`config.mk`:
```
export PLATFORM = asap7
export DESIGN_NAME = memory_access_controller_flat
export DESIGN_NICKNAME = d
export VERILOG_FILES = /design/src/rtl/memory_access_controller_pkg.sv /design/src/rtl/memory_access_controller_if.sv /design/src/rtl/memory_access_controller_arb.sv /design/src/rtl/memory_access_controller.sv /design/src/flat_wrapper.sv
export SDC_FILE = /design/constraint.sdc
export NUM_CORES = 1
export LEC_CHECK = 0
export BUFFER_PORTS_ARGS = -buffer_cell BUFx2_ASAP7_75t_R
export CORE_ASPECT_RATIO = 1.5
export CORE_MARGIN = 1
export CORE_UTILIZATION = 52
export CORNER = BC
export CTS_CLUSTER_DIAMETER = 15
export CTS_CLUSTER_SIZE = 10
export DETAILED_ROUTE_END_ITERATION = 7
export GPL_TIMING_DRIVEN = 0
export HOLD_SLACK_MARGIN = 8.0
export PLACE_DENSITY = 0.87
export SLEW_MARGIN = 5
export SYNTH_ARGS = -nofsm -noshare
export SYNTH_HDL_FRONTEND = slang
export SYNTH_SLANG_ARGS = --single-unit
```
`constraint.sdc`:
```
# times in ps, capacitances in fF
create_clock -name clk -period 340 [get_ports clk]
set_input_delay 34 -clock clk [delete_from_list [all_inputs] [get_ports clk]]
set_output_delay 34 -clock clk [all_outputs]
set_load 0.5 [all_outputs]
```
`src/rtl/memory_access_controller_pkg.sv`:
```
// mem_ctrl_pkg: shared types and constants for the memory access controller.
//   state_e   - controller FSM encoding (IDLE / ACCESS / DONE)
//   grant_e   - which requester owns the current access (fetch / data)
//   ERR_RDATA - read data returned on an aborted (timed-out) access
package mem_ctrl_pkg;

    typedef enum logic [1:0] {
        IDLE   = 2'd0,
        ACCESS = 2'd1,
        DONE   = 2'd2
    } state_e;

    typedef enum logic {
        GNT_FETCH = 1'b0,
        GNT_DATA  = 1'b1
    } grant_e;

    localparam logic [31:0] ERR_RDATA = 32'hDEAD_BEEF;

endpackage

```
`src/rtl/memory_access_controller_if.sv`:
```
// memory_access_controller_if: bundles the fetch port, the data port, the
// status outputs and the unified memory port.
//   slave  - controller view: takes requests, returns acks, drives memory.
//   master - environment view: issues requests and models the memory.
interface memory_access_controller_if #(
    parameter int AW = 32,
    parameter int DW = 32
);
    logic          f_req;
    logic [AW-1:0] f_addr;
    logic          f_ack;
    logic [DW-1:0] f_rdata;

    logic          d_req;
    logic          d_we;
    logic [AW-1:0] d_addr;
    logic [DW-1:0] d_wdata;
    logic          d_ack;
    logic [DW-1:0] d_rdata;

    logic          err;
    logic          busy;

    logic          mem_en;
    logic          mem_we;
    logic [AW-1:0] mem_addr;
    logic [DW-1:0] mem_wdata;
    logic [DW-1:0] mem_rdata;
    logic          mem_ready;

    modport slave (
        input  f_req, f_addr, d_req, d_we, d_addr, d_wdata, mem_rdata, mem_ready,
        output f_ack, f_rdata, d_ack, d_rdata, err, busy,
               mem_en, mem_we, mem_addr, mem_wdata
    );

    modport master (
        output f_req, f_addr, d_req, d_we, d_addr, d_wdata, mem_rdata, mem_ready,
        input  f_ack, f_rdata, d_ack, d_rdata, err, busy,
               mem_en, mem_we, mem_addr, mem_wdata
    );
endinterface

```
`src/rtl/memory_access_controller_arb.sv`:
```
// mem_rr_arbiter: combinational 2-way round-robin arbiter.
//   f_req, d_req - requests
//   last_grant   - owner of the previous completed access (held by parent)
//   grant        - winner; on a tie the port that did not go last wins
//   valid        - at least one request present
module mem_rr_arbiter
    import mem_ctrl_pkg::*;
(
    input  logic   f_req,
    input  logic   d_req,
    input  grant_e last_grant,
    output grant_e grant,
    output logic   valid
);
    always_comb begin
        valid = f_req | d_req;
        grant = GNT_FETCH;
        if (f_req && d_req) begin
            grant = (last_grant == GNT_FETCH) ? GNT_DATA : GNT_FETCH;
        end else if (d_req) begin
            grant = GNT_DATA;
        end
    end
endmodule

```
`src/rtl/memory_access_controller.sv`:
```
// memory_access_controller: shares one memory port between instruction fetch
// (read-only) and data load/store. Each access runs IDLE -> ACCESS -> DONE:
// request and operands are latched in IDLE, the memory is strobed in ACCESS
// until mem_ready, and the granted port gets a one-cycle ack in DONE.
// Ports:
//   clk  - rising-edge clock
//   rst  - synchronous, active-low reset
//   bus  - memory_access_controller_if.slave (requesters, status, memory)
// Optional feature: define MEM_TIMEOUT_EN to abort an ACCESS that has waited
// TIMEOUT_CYCLES cycles without mem_ready; the ack then carries err=1 and
// read data ERR_RDATA. Without it ACCESS waits indefinitely and err is 0.
module memory_access_controller
    import mem_ctrl_pkg::*;
#(
    parameter int AW             = 32,
    parameter int DW             = 32,
    parameter int TIMEOUT_CYCLES = 16
) (
    input  logic                       clk,
    input  logic                       rst,
    memory_access_controller_if.slave  bus
);
    state_e        state_q, state_d;
    grant_e        grant_q, grant_d;
    grant_e        last_grant_q, last_grant_d;
    logic [AW-1:0] addr_q, addr_d;
    logic          we_q, we_d;
    logic [DW-1:0] wdata_q, wdata_d;
    logic [DW-1:0] data_q, data_d;
    logic          abort;

    grant_e arb_grant;
    logic   arb_valid;

    mem_rr_arbiter u_arb (
        .f_req      (bus.f_req),
        .d_req      (bus.d_req),
        .last_grant (last_grant_q),
        .grant      (arb_grant),
        .valid      (arb_valid)
    );

`ifdef MEM_TIMEOUT_EN
    localparam logic [7:0] CNT_LAST = 8'(TIMEOUT_CYCLES - 1);
    logic [7:0] cnt_q, cnt_d;
    logic       err_q, err_d;
    assign abort = err_q;
`else
    assign abort = 1'b0;
`endif

    always_ff @(posedge clk) begin
        if (!rst) begin
            state_q      <= IDLE;
            grant_q      <= GNT_FETCH;
            last_grant_q <= GNT_DATA;   // fetch wins the first tie
            addr_q       <= '0;
            we_q         <= 1'b0;
            wdata_q      <= '0;
            data_q       <= '0;
`ifdef MEM_TIMEOUT_EN
            cnt_q        <= '0;
            err_q        <= 1'b0;
`endif
        end else begin
            state_q      <= state_d;
            grant_q      <= grant_d;
            last_grant_q <= last_grant_d;
            addr_q       <= addr_d;
            we_q         <= we_d;
            wdata_q      <= wdata_d;
            data_q       <= data_d;
`ifdef MEM_TIMEOUT_EN
            cnt_q        <= cnt_d;
            err_q        <= err_d;
`endif
        end
    end

    always_comb begin
        state_d      = state_q;
        grant_d      = grant_q;
        last_grant_d = last_grant_q;
        addr_d       = addr_q;
        we_d         = we_q;
        wdata_d      = wdata_q;
        data_d       = data_q;
`ifdef MEM_TIMEOUT_EN
        cnt_d        = cnt_q;
        err_d        = err_q;
`endif
        case (state_q)
            IDLE: begin
                if (arb_valid) begin
                    grant_d = arb_grant;
                    if (arb_grant == GNT_DATA) begin
                        addr_d  = bus.d_addr;
                        we_d    = bus.d_we;
                        wdata_d = bus.d_wdata;
                    end else begin
                        addr_d  = bus.f_addr;
                        we_d    = 1'b0;         // fetch is read-only
                        wdata_d = '0;
                    end
`ifdef MEM_TIMEOUT_EN
                    cnt_d = '0;
                    err_d = 1'b0;
`endif
                    state_d = ACCESS;
                end
            end
            ACCESS: begin
                if (bus.mem_ready) begin
                    if (!we_q) begin
                        data_d = bus.mem_rdata;
                    end
                    state_d = DONE;
                end
`ifdef MEM_TIMEOUT_EN
                // A late mem_ready on the expiry cycle still completes normally.
                else if (cnt_q == CNT_LAST) begin
                    err_d   = 1'b1;
                    state_d = DONE;
                end else begin
                    cnt_d = cnt_q + 8'd1;
                end
`endif
            end
            DONE: begin
                last_grant_d = grant_q;
                state_d      = IDLE;
            end
            default: state_d = IDLE;
        endcase
    end

    // Outputs decode straight from registered state, so a reset edge clears
    // them for the following cycle.
    logic          in_access, in_done;
    logic [DW-1:0] ack_rdata;

    assign in_access = (state_q == ACCESS);
    assign in_done   = (state_q == DONE);
    assign ack_rdata = abort ? DW'(ERR_RDATA) : data_q;

    assign bus.busy      = (state_q != IDLE);
    assign bus.mem_en    = in_access;
    assign bus.mem_we    = in_access & we_q;
    assign bus.mem_addr  = in_access ? addr_q  : '0;
    assign bus.mem_wdata = in_access ? wdata_q : '0;
    assign bus.f_ack     = in_done & (grant_q == GNT_FETCH);
    assign bus.d_ack     = in_done & (grant_q == GNT_DATA);
    assign bus.f_rdata   = bus.f_ack ? ack_rdata : '0;
    assign bus.d_rdata   = bus.d_ack ? ack_rdata : '0;
    assign bus.err       = in_done & abort;
endmodule

```
`src/flat_wrapper.sv`:
```
// flat-port wrapper written by rule: the top's interface ports become plain ports
module memory_access_controller_flat import mem_ctrl_pkg::*;
#(
    parameter int AW             = 32,
    parameter int DW             = 32,
    parameter int TIMEOUT_CYCLES = 16
)
  (clk, rst, bus_f_req, bus_f_addr, bus_d_req, bus_d_we, bus_d_addr, bus_d_wdata, bus_mem_rdata, bus_mem_ready, bus_f_ack, bus_f_rdata, bus_d_ack, bus_d_rdata, bus_err, bus_busy, bus_mem_en, bus_mem_we, bus_mem_addr, bus_mem_wdata);
  memory_access_controller_if #(.AW(AW), .DW(DW)) bus_i ();
  input  logic clk;
  input  logic rst;
  input wire logic [$bits(bus_i.f_req)-1:0] bus_f_req;
  input wire logic [$bits(bus_i.f_addr)-1:0] bus_f_addr;
  input wire logic [$bits(bus_i.d_req)-1:0] bus_d_req;
  input wire logic [$bits(bus_i.d_we)-1:0] bus_d_we;
  input wire logic [$bits(bus_i.d_addr)-1:0] bus_d_addr;
  input wire logic [$bits(bus_i.d_wdata)-1:0] bus_d_wdata;
  input wire logic [$bits(bus_i.mem_rdata)-1:0] bus_mem_rdata;
  input wire logic [$bits(bus_i.mem_ready)-1:0] bus_mem_ready;
  output wire logic [$bits(bus_i.f_ack)-1:0] bus_f_ack;
  output wire logic [$bits(bus_i.f_rdata)-1:0] bus_f_rdata;
  output wire logic [$bits(bus_i.d_ack)-1:0] bus_d_ack;
  output wire logic [$bits(bus_i.d_rdata)-1:0] bus_d_rdata;
  output wire logic [$bits(bus_i.err)-1:0] bus_err;
  output wire logic [$bits(bus_i.busy)-1:0] bus_busy;
  output wire logic [$bits(bus_i.mem_en)-1:0] bus_mem_en;
  output wire logic [$bits(bus_i.mem_we)-1:0] bus_mem_we;
  output wire logic [$bits(bus_i.mem_addr)-1:0] bus_mem_addr;
  output wire logic [$bits(bus_i.mem_wdata)-1:0] bus_mem_wdata;
  assign bus_i.f_req = bus_f_req;
  assign bus_i.f_addr = bus_f_addr;
  assign bus_i.d_req = bus_d_req;
  assign bus_i.d_we = bus_d_we;
  assign bus_i.d_addr = bus_d_addr;
  assign bus_i.d_wdata = bus_d_wdata;
  assign bus_i.mem_rdata = bus_mem_rdata;
  assign bus_i.mem_ready = bus_mem_ready;
  assign bus_f_ack = bus_i.f_ack;
  assign bus_f_rdata = bus_i.f_rdata;
  assign bus_d_ack = bus_i.d_ack;
  assign bus_d_rdata = bus_i.d_rdata;
  assign bus_err = bus_i.err;
  assign bus_busy = bus_i.busy;
  assign bus_mem_en = bus_i.mem_en;
  assign bus_mem_we = bus_i.mem_we;
  assign bus_mem_addr = bus_i.mem_addr;
  assign bus_mem_wdata = bus_i.mem_wdata;
  memory_access_controller #(.AW(AW), .DW(DW), .TIMEOUT_CYCLES(TIMEOUT_CYCLES)) u_core (.clk(clk), .rst(rst), .bus(bus_i));
endmodule
```
==> results of run 1 <==
how the worst max path moves through the flow:
stage                                               from               to  slack [ps]
final                     u_core.state_q[0]$_SDFFE_PN0P_   bus_f_rdata[7]          79
after global placement    u_core.state_q[0]$_SDFFE_PN0P_   bus_f_rdata[6]         139
after floorplan           u_core.state_q[0]$_SDFFE_PN0P_  bus_f_rdata[10]         166
after detailed placement  u_core.state_q[0]$_SDFFE_PN0P_   bus_f_rdata[7]         136
after global routing      u_core.state_q[0]$_SDFFE_PN0P_  bus_f_rdata[28]          71
after CTS                 u_core.state_q[0]$_SDFFE_PN0P_  bus_f_rdata[28]          80
flip-flops by register name (all words and copies together), names as in the netlist:
| register | count |
|---|---|
| u_core.addr_q | 32 |
| u_core.we_q | 1 |
| u_core.wdata_q | 32 |
| u_core.grant_q | 1 |
| u_core.state_q | 2 |
| u_core.data_q | 32 |
| u_core.last_grant_q | 1 |
per-layer routing:
metal,share of wire [%],vias to the layer above,GRT usage (%)
M1,-,2762,-
M2,30,3611,24.6
M3,50,653,29.5
M4,14,122,6.63
M5,5.4,0,4.36
M6,0,0,0
M7,0,-,0
repair_timing:
item                                   4_1_cts  5_1_grt
gates resized for setup                      0        0
hold buffers                               100        0
endpoints found under the hold margin       66        0
area by class of cell:
type,instances,area [sq um]
Inverter,75,3.28
Multi-Input combinational cell,340,34.6
Clock buffer,11,1.43
Sequential cell,101,29.5
Tie cell,1,0.0437
Buffer,65,5.09
Fill cell,665,32.8
Clock inverter,5,1.20
Timing Repair Buffer,365,26.6
Tap cell,106,3.09
worst max-delay path, stage by stage (launching register included):
cell      delay (ps)
DFFHQNx1          49
INVx1             21
OR3x1             23
BUFx2             21
BUFx2             32
NOR2x1            12
BUFx2             15
cells by family after synthesis:
family                 count (synthesis)  synth area share, %
AO/OA/AOI/OAI                        136                 23.0
buffers and inverters                140                 11.5
flip-flops                           101                 40.6
other                                  1               0.0604
AND/OR/NAND/NOR                      204                 24.7
cell usage in the layout (no fill, tap or decap), drive strengths merged:
cell,instances
INV,77
NOR2,65
NAND2,33
AO32,33
AO221,32
OR3,2
AND4,1
OAI21,1
OA21,3
AND2,35
CKINVDC,3
AND3,67
DFFHQN,101
OA211,64
OR4,1
BUF,441
TIELO,1
AO21,3
metrics by stage:
stage / util, % / setup slack, ps / cell area [sq um]
after CTS: 76.2 / 79.8 / 105
after detailed placement: 69.0 / 136 / 94.9
after floorplan: - / 166 / 72.5
after global routing: 76.2 / 70.7 / 105
final: 76.2 / 79.0 / 105
after global placement: 69.0 / 139 / 94.9
power by group through the flow:
stage	combinational [mW]	clock (mW)	sequential, mW
2_1_floorplan	0.162	0	0.532
3_3_place_gp	0.225	0	0.534
3_5_place_dp	0.229	0	0.535
4_1_cts	0.256	0.292	0.517
5_1_grt	0.269	0.304	0.519
6_report	0.257	0.292	0.517
==> impl_metrics.ini, run 1 <==
[sta]
report.final.slew_viol_count = 0
layout_min_cycle_time_ps = 261
rsz0062_at_grt = false
holdWs_ps = 13.3
slew-limit-headroom_pct = 86.2
fin_setup_tns_ps = 0
fmax_mhz = 3830
worstMarginPinSlew_ps = 44.0
fin_crit_sh_pct = 76.8
setup_violations = 0
final-hold-violation-count = 0
clock-skew-final_ps = 3.80

[cts]
cts_max_path_buffers = 2
clock_latency_ps = 50
root_buffer = BUFx4
clk_pin_slew_ps = 24
cts_tree = built
h-tree-depth = 3
clock-sinks = 101
postCtsSetupRepairBufs = 0
cts-buffers-inserted = 9

[synthesis]
synthTopCellsByArea = DFFHQNx1 41%, OA211x2 10%, AND3x1 8.1%, NOR2x1 7.8%, AO221x1 6.4%
yosys.area.top_type = DFFHQNx1
synth_area_sq_um = 72.5
synth_ff_type = DFFHQNx1
synth_cells = 582
ys_types = 21
async_flop_share_pct = 0
synth_commonest_cells = 101 x DFFHQNx1, 75 x INVx1, 67 x AND3x1, 65 x NOR2x1, 64 x OA211x2
synth.most_common_cell = DFFHQNx1
ys_warn_count = 1
syn-num-nets = 716
synth.avg_cell_area_sq_um = 0.125
synth-seq-area-share_pct = 40.6
synth_top_area_share_pct = 40.6
ys_ff_latch = 101

[floorplanning]
core_area_sq_um = 138
rows = 53
io_pins = 268
die_area_sq_um = 192
die_w_um = 11.6
initial_core_util_pct = 52.7
die_h_um = 16.5

[placed_design]
place_congestion = 0.580
port-buffer-count = 265
dp_hpwl_mm = 1.65
dpl.cell_count = 953

[route]
routed_wl_mm = 2.12
wl_m4_um = 305
wirelength_m2_um = 632
drt_first_iter_violations = 201
drc = 0
firstDrtPassIters = 4
wl_m3_mm = 1.06
route.vias.total = 7148
wire_per_inst_um = 1.98
vias_per_cell = 6.69
ant_nets = 0

[power_and_ir_drop]
ir_drop_mv = 3.37
p_sw_share_pct = 28.8
power_frac_seq_pct = 48.5
combPwrFrac_pct = 24.1
internal-power_uw = 759
p_leak_nw = 62.5
power.density_nw_per_um2 = 10200
finalPower_mw = 1.07
p_switching_uw = 308
clkPwrFrac_pct = 27.4

[final_layout]
drive_gt1_share_pct = 56.9
diodes = 0
syn2layout_area_growth_pct = 44.6
fin_cells = 1069
layout.nets = 1092

[critical_path]
criticalPathCategory = reg -> out
crit_path_start_kind = flip-flop
r2r_setup_slack_ps = 161
cp-end-kind = output pin
critPathMaxFanout = 10
reg2reg_from = u_core.state_q[1]$_SDFFE_PN0P_
r2r_end = u_core.data_q[28]$_SDFFE_PN0P_
arrival_ps = 227
cp.required_ps = 306
rr_worst_depth = 7

[global_routing]
grt_pass1_wl_mm = 3.37
grt_max_degree = 19
overflow = 0
grt_pass1_vias = 7096
grt_usage_pct = 13.4

[min_path]
whs_endpoint = u_core.data_q[7]$_SDFFE_PN0P_
hold_class = in -> reg
hold_depth = 3
worstHoldStart = bus_mem_rdata[7]

[run]
maxCapViolCount = 0

[outcome]
status = finished, final reports clean
Note: power is estimated with default switching activity, not from simulation.
==> inputs of run 2 (changes only) <==
CORE_UTILIZATION = 44   (was 52)
PLACE_DENSITY = 0.79   (was 0.87)
clock period = 240 ps   (was 340 ps; I/O delays follow)
==> impl_metrics.ini, run 2 (synthesized netlist as in run 1, its figures left out) <==
[outcome]
status = finished, final reports clean

[global_routing]
grt_pass1_vias = 7126
grt_usage_pct = 11.5
grt_max_degree = 19
grt_pass1_wl_mm = 3.32
overflow = 0

[final_layout]
layout_common_cells = 492 x BUFx2, 101 x DFFHQNx1, 74 x INVx1
layout.nets = 1169
reg.largest.list = u_core.addr_q (32), u_core.data_q (32), u_core.wdata_q (32)
multiInputGateArea_sq_um = 34.6
syn2layout_area_growth_pct = 53.2
layout_commonest_cell = BUFx2
register_area_sq_um = 29.5
diodes = 0
fin_cells = 1154
fill_cells = 863
drive_gt1_share_pct = 60.2

[route]
drt_first_iter_violations = 207
drc = 0
wire_per_inst_um = 1.88
ant_nets = 0
route.vias.total = 7272
routed_wl_mm = 2.17
firstDrtPassIters = 4
wirelength_m2_um = 644
vias_per_cell = 6.30
wl_m3_mm = 1.07
routed.top_layer = M5
wl_m4_um = 350

[critical_path]
critPathMaxFanout = 10
cp-end-kind = output pin
arrival_ps = 210
cp_top_family = buffers and inverters
crit_path_start_kind = flip-flop
criticalPathCategory = reg -> out
cp.buffers_inverters = 4
slowest_stage = DFFHQNx1
path_cells = INVx2, OR3x1, BUFx2, BUFx3, NOR2x1, BUFx2
critPathMaxStageDelay_ps = 49
cp.required_ps = 216
cpMostUsedCell = BUFx2

[sta]
worstMarginPinSlew_ps = 38.6
rsz0062_at_grt = true
fin_setup_tns_ps = 0
setup_violations = 0
fmax_mhz = 4270
slew-limit-headroom_pct = 87.9
final-hold-violation-count = 0
report.final.slew_viol_count = 0
layout_min_cycle_time_ps = 234
fin_crit_sh_pct = 97.6
clock-skew-final_ps = 3.03

[floorplanning]
die_w_um = 12.5
die_h_um = 17.7
io_pins = 268
rows = 57
core_area_sq_um = 160
die_area_sq_um = 221
initial_core_util_pct = 45.2

[placed_design]
dp_hpwl_mm = 1.62
place_congestion = 0.566
port-buffer-count = 265
dpl.cell_count = 961

[cts]
root_buffer = BUFx4
h-tree-depth = 3
clock-sinks = 101
cts-buffers-inserted = 9
cts_max_path_buffers = 2
clock_latency_ps = 50
clk_pin_slew_ps = 24
cts_tree = built

[min_path]
hold_class = in -> reg

[power_and_ir_drop]
p_leak_nw = 67.2
power.density_nw_per_um2 = 14000
ir_drop_mv = 4.80

[run]
maxCapViolCount = 0
[run 2: changes by cell type in the layout (fill, tap and decap cells not counted)]
cell | previous run | this run
BUFx12 | 0 | 1
BUFx2 | 423 | 492
BUFx3 | 3 | 6
BUFx4f | 2 | 5
BUFx6f | 3 | 4
INVx1 | 75 | 74
INVx2 | 0 | 1
INVx3 | 0 | 1
INVx5 | 2 | 1
[run 2: repair_timing]
| action | 4_1_cts | 5_1_grt |
|---|---|---|
| cloned | 0 | 0 |
| gates resized for setup | 7 | 5 |
| endpoints found under the setup margin | 60 | 63 |
| setup buffers | 0 | 1 |
| endpoints found under the hold margin | 68 | 14 |
| hold buffers | 162 | 14 |
[run 2: per-stage QoR]
stage               total power [mW]  hold WS [ps]  cell area (sq um)  util, %  setup slack, ps
floorplan                      0.984          23.5               72.5        -             71.0
global placement                1.08          36.6               95.1     59.3             48.5
detailed placement              1.08          36.8               95.1     59.3             48.0
CTS                             1.55          8.13                110     68.4             1.92
global route                    1.60          8.05                111     69.2            -3.37
finish                          1.56          10.0                111     69.2             5.80
[run 2: path summary, 6_finish.rpt]
path                                                        to  depth (start not counted)  slack [ps]                            from
worst max-delay path                           bus_d_rdata[16]                          6           6  u_core.state_q[0]$_SDFFE_PN0P_
worst min-delay path            u_core.addr_q[25]$_SDFFE_PN0P_                          3          10                  bus_f_addr[25]
worst max register to register  u_core.wdata_q[4]$_SDFFE_PN0P_                          6          49  u_core.state_q[0]$_SDFFE_PN0P_
worst min register to register  u_core.wdata_q[3]$_SDFFE_PN0P_                          2          47  u_core.wdata_q[3]$_SDFFE_PN0P_
[run 2: worst min-delay path, delay by kind of cell]
| family | cells | cell delay, ps |
|---|---|---|
| compound gates | 2 | 40 |
| buf+inv | 1 | 10 |
[run 2: cell type report]
| class | count | area share (%) |
|---|---|---|
| plain buffers | 65 | 4.79 |
| clock buffers | 11 | 1.43 |
| clock inverters | 5 | 1.05 |
| inverters | 75 | 2.97 |
| multi-input cells | 340 | 31.2 |
| flip-flops and latches | 101 | 26.5 |
| well taps | 114 | 2.99 |
| tie cells | 1 | 0.0394 |
| repair buffers | 442 | 29.0 |
[run 2: report_power, final]
part | internal (mW) | total [mW] | switching [mW]
clock | 0.193 | 0.435 | 0.242
combinational | 0.222 | 0.390 | 0.168
sequential | 0.701 | 0.732 | 0.0305
total | 1.12 | 1.56 | 0.440
[run 2: layer usage]
metal | vias to the layer above | track usage, %
M1 | 2916 | -
M2 | 3678 | 20.7
M3 | 563 | 24.6
M4 | 115 | 6.60
M5 | 0 | 3.91
M6 | 0 | 0
M7 | - | 0
==> inputs of run 3 (changes only) <==
REMOVE_ABC_BUFFERS = 1   (was unset)
==> impl_metrics.ini, run 3 (synthesized netlist as in run 1, its figures left out) <==
[floorplanning]
core_area_sq_um = 160
io_pins = 268
die_area_sq_um = 221
die_h_um = 17.7
die_w_um = 12.5
initial_core_util_pct = 45.2
rows = 57

[power_and_ir_drop]
ir_drop_mv = 5.65
combPwrFrac_pct = 25.4
clkPwrFrac_pct = 25.6
p_sw_share_pct = 28.2
power_frac_seq_pct = 49.0
internal-power_mw = 1.08
p_leak_nw = 65.9
power.density_nw_per_um2 = 14000
p_switching_uw = 422

[cts]
clock-sinks = 101
h-tree-depth = 3
cts_tree = built
clk_pin_slew_ps = 26
cts-buffers-inserted = 9
clock_latency_ps = 50
root_buffer = BUFx4
cts_max_path_buffers = 2

[placed_design]
port-buffer-count = 266
place_congestion = 0.557
pre_cts_ws_ps = -59.4
place_area_sq_um = 91.5
dp_hpwl_mm = 1.34

[global_routing]
grt_pass1_wl_mm = 3.32
m3_usage_pct = 23.0
overflow = 0
grt_pass1_vias = 6717
gr-usage-m2_pct = 22.8
grt_usage_pct = 11.5
busiest_layer = M3
grtUsagem4_pct = 7.10
grt_max_degree = 103

[critical_path]
crit_path_start_kind = flip-flop
cp-end-kind = flip-flop
criticalPathCategory = reg -> reg
cp.buffers_inverters = 2
critPathMaxStageDelay_ps = 68
arrival_ps = 277
path_cells = INVx1, OR4x2, BUFx16f, NAND2x1, OA211x2
cp.required_ps = 282
slowest_stage = DFFHQNx3
critPathMaxFanout = 40
cp_top_family = simple AND/OR/NAND/NOR gates

[route]
route.vias.total = 7250
firstDrtPassIters = 5
wire_per_inst_um = 2.01
drt_first_iter_violations = 217
routed_wl_mm = 2.19
ant_nets = 0
vias_per_cell = 6.65
drc = 0

[sta]
final-hold-violation-count = 0
fin_crit_sh_pct = 97.9
worstMarginPinSlew_ps = 230
setup_ws_ps = 4.98
layout_min_cycle_time_ps = 235
fmax_mhz = 4250
setup_violations = 0
clock-skew-final_ps = 4.99
slew-limit-headroom_pct = 28.0
report.final.slew_viol_count = 0

[final_layout]
diodes = 0
reg.largest.list = u_core.addr_q (32), u_core.data_q (32), u_core.wdata_q (32)
layout.nets = 1108
design_area_sq_um = 107
syn2layout_area_growth_pct = 47.5
drive_gt1_share_pct = 58.1
layout_common_cells = 426 x BUFx2, 99 x DFFHQNx1, 74 x INVx1
post-route-util_pct = 66.6
layout_commonest_cell = BUFx2

[min_path]
hold_class = in -> reg

[outcome]
status = finished, final reports clean

[run]
maxCapViolCount = 0
## run 3: what timing repair did
item / in CTS / in global routing
endpoints found under the hold margin: 67 / 1
gates cloned: 3 / 2
setup buffers: 7 / 3
pin swaps: 2 / 1
setup endpoints to repair: 174 / 85
resized for setup: 12 / 3
hold buffers: 159 / 1
## run 3: per-stage QoR
step                      setup TNS (ps)  total power, mW  hold slack [ps]  cells
after floorplan                   -17641            0.958             23.5    517
after global placement            -32670             1.07             36.8    897
after detailed placement           -6009             1.07             38.5    902
after CTS                              0             1.49             8.13   1085
after global routing               -5.38             1.53             7.88   1091
final                                  0             1.50             9.85   1091
## run 3: routing by layer
layer  vias up  part of all wire [%]  routed length [um]
M1        2801                     -                   -
M2        3667                    32                 693
M3         661                    47                1040
M4         121                    16                 360
M5           0                   4.4                  96
M6           0                     0                   0
M7           -                     0                   0
## run 3: path summary, 6_finish.rpt
check                                                     start  depth (start not counted)                               to  slack (ps)
worst min-delay path                              bus_f_addr[9]                          3    u_core.addr_q[9]$_SDFFE_PN0P_          10
worst max register to register   u_core.state_q[1]$_SDFFE_PN0P_                          5   u_core.data_q[10]$_SDFFE_PN0P_           5
worst max-delay path             u_core.state_q[1]$_SDFFE_PN0P_                          5   u_core.data_q[10]$_SDFFE_PN0P_           5
worst min register to register  u_core.wdata_q[15]$_SDFFE_PN0P_                          2  u_core.wdata_q[15]$_SDFFE_PN0P_          46
## run 3: layout make-up
type,instances,area [sq um]
Timing Repair Buffer,441,33.6
Multi-Input combinational cell,344,35.3
Clock buffer,10,1.36
Sequential cell,101,29.5
Tap cell,114,3.32
Timing Repair inverter,1,0.0875
Clock inverter,4,0.379
Tie cell,1,0.0437
Fill cell,762,53.5
Inverter,75,3.35
## run 3: worst min-delay path, cell delays in order
cell     delay, ps
BUFx2           10
AO221x1         17
OA211x2         23
## run 3: power by group through the flow
stage                     Combinational, mW  Sequential [mW]  Clock, mW
after floorplan                       0.200            0.758          0
after global placement                0.306            0.761          0
after detailed placement              0.308            0.759          0
after CTS                             0.371            0.733      0.384
after global routing                  0.397            0.737      0.401
final                                 0.381            0.734      0.383
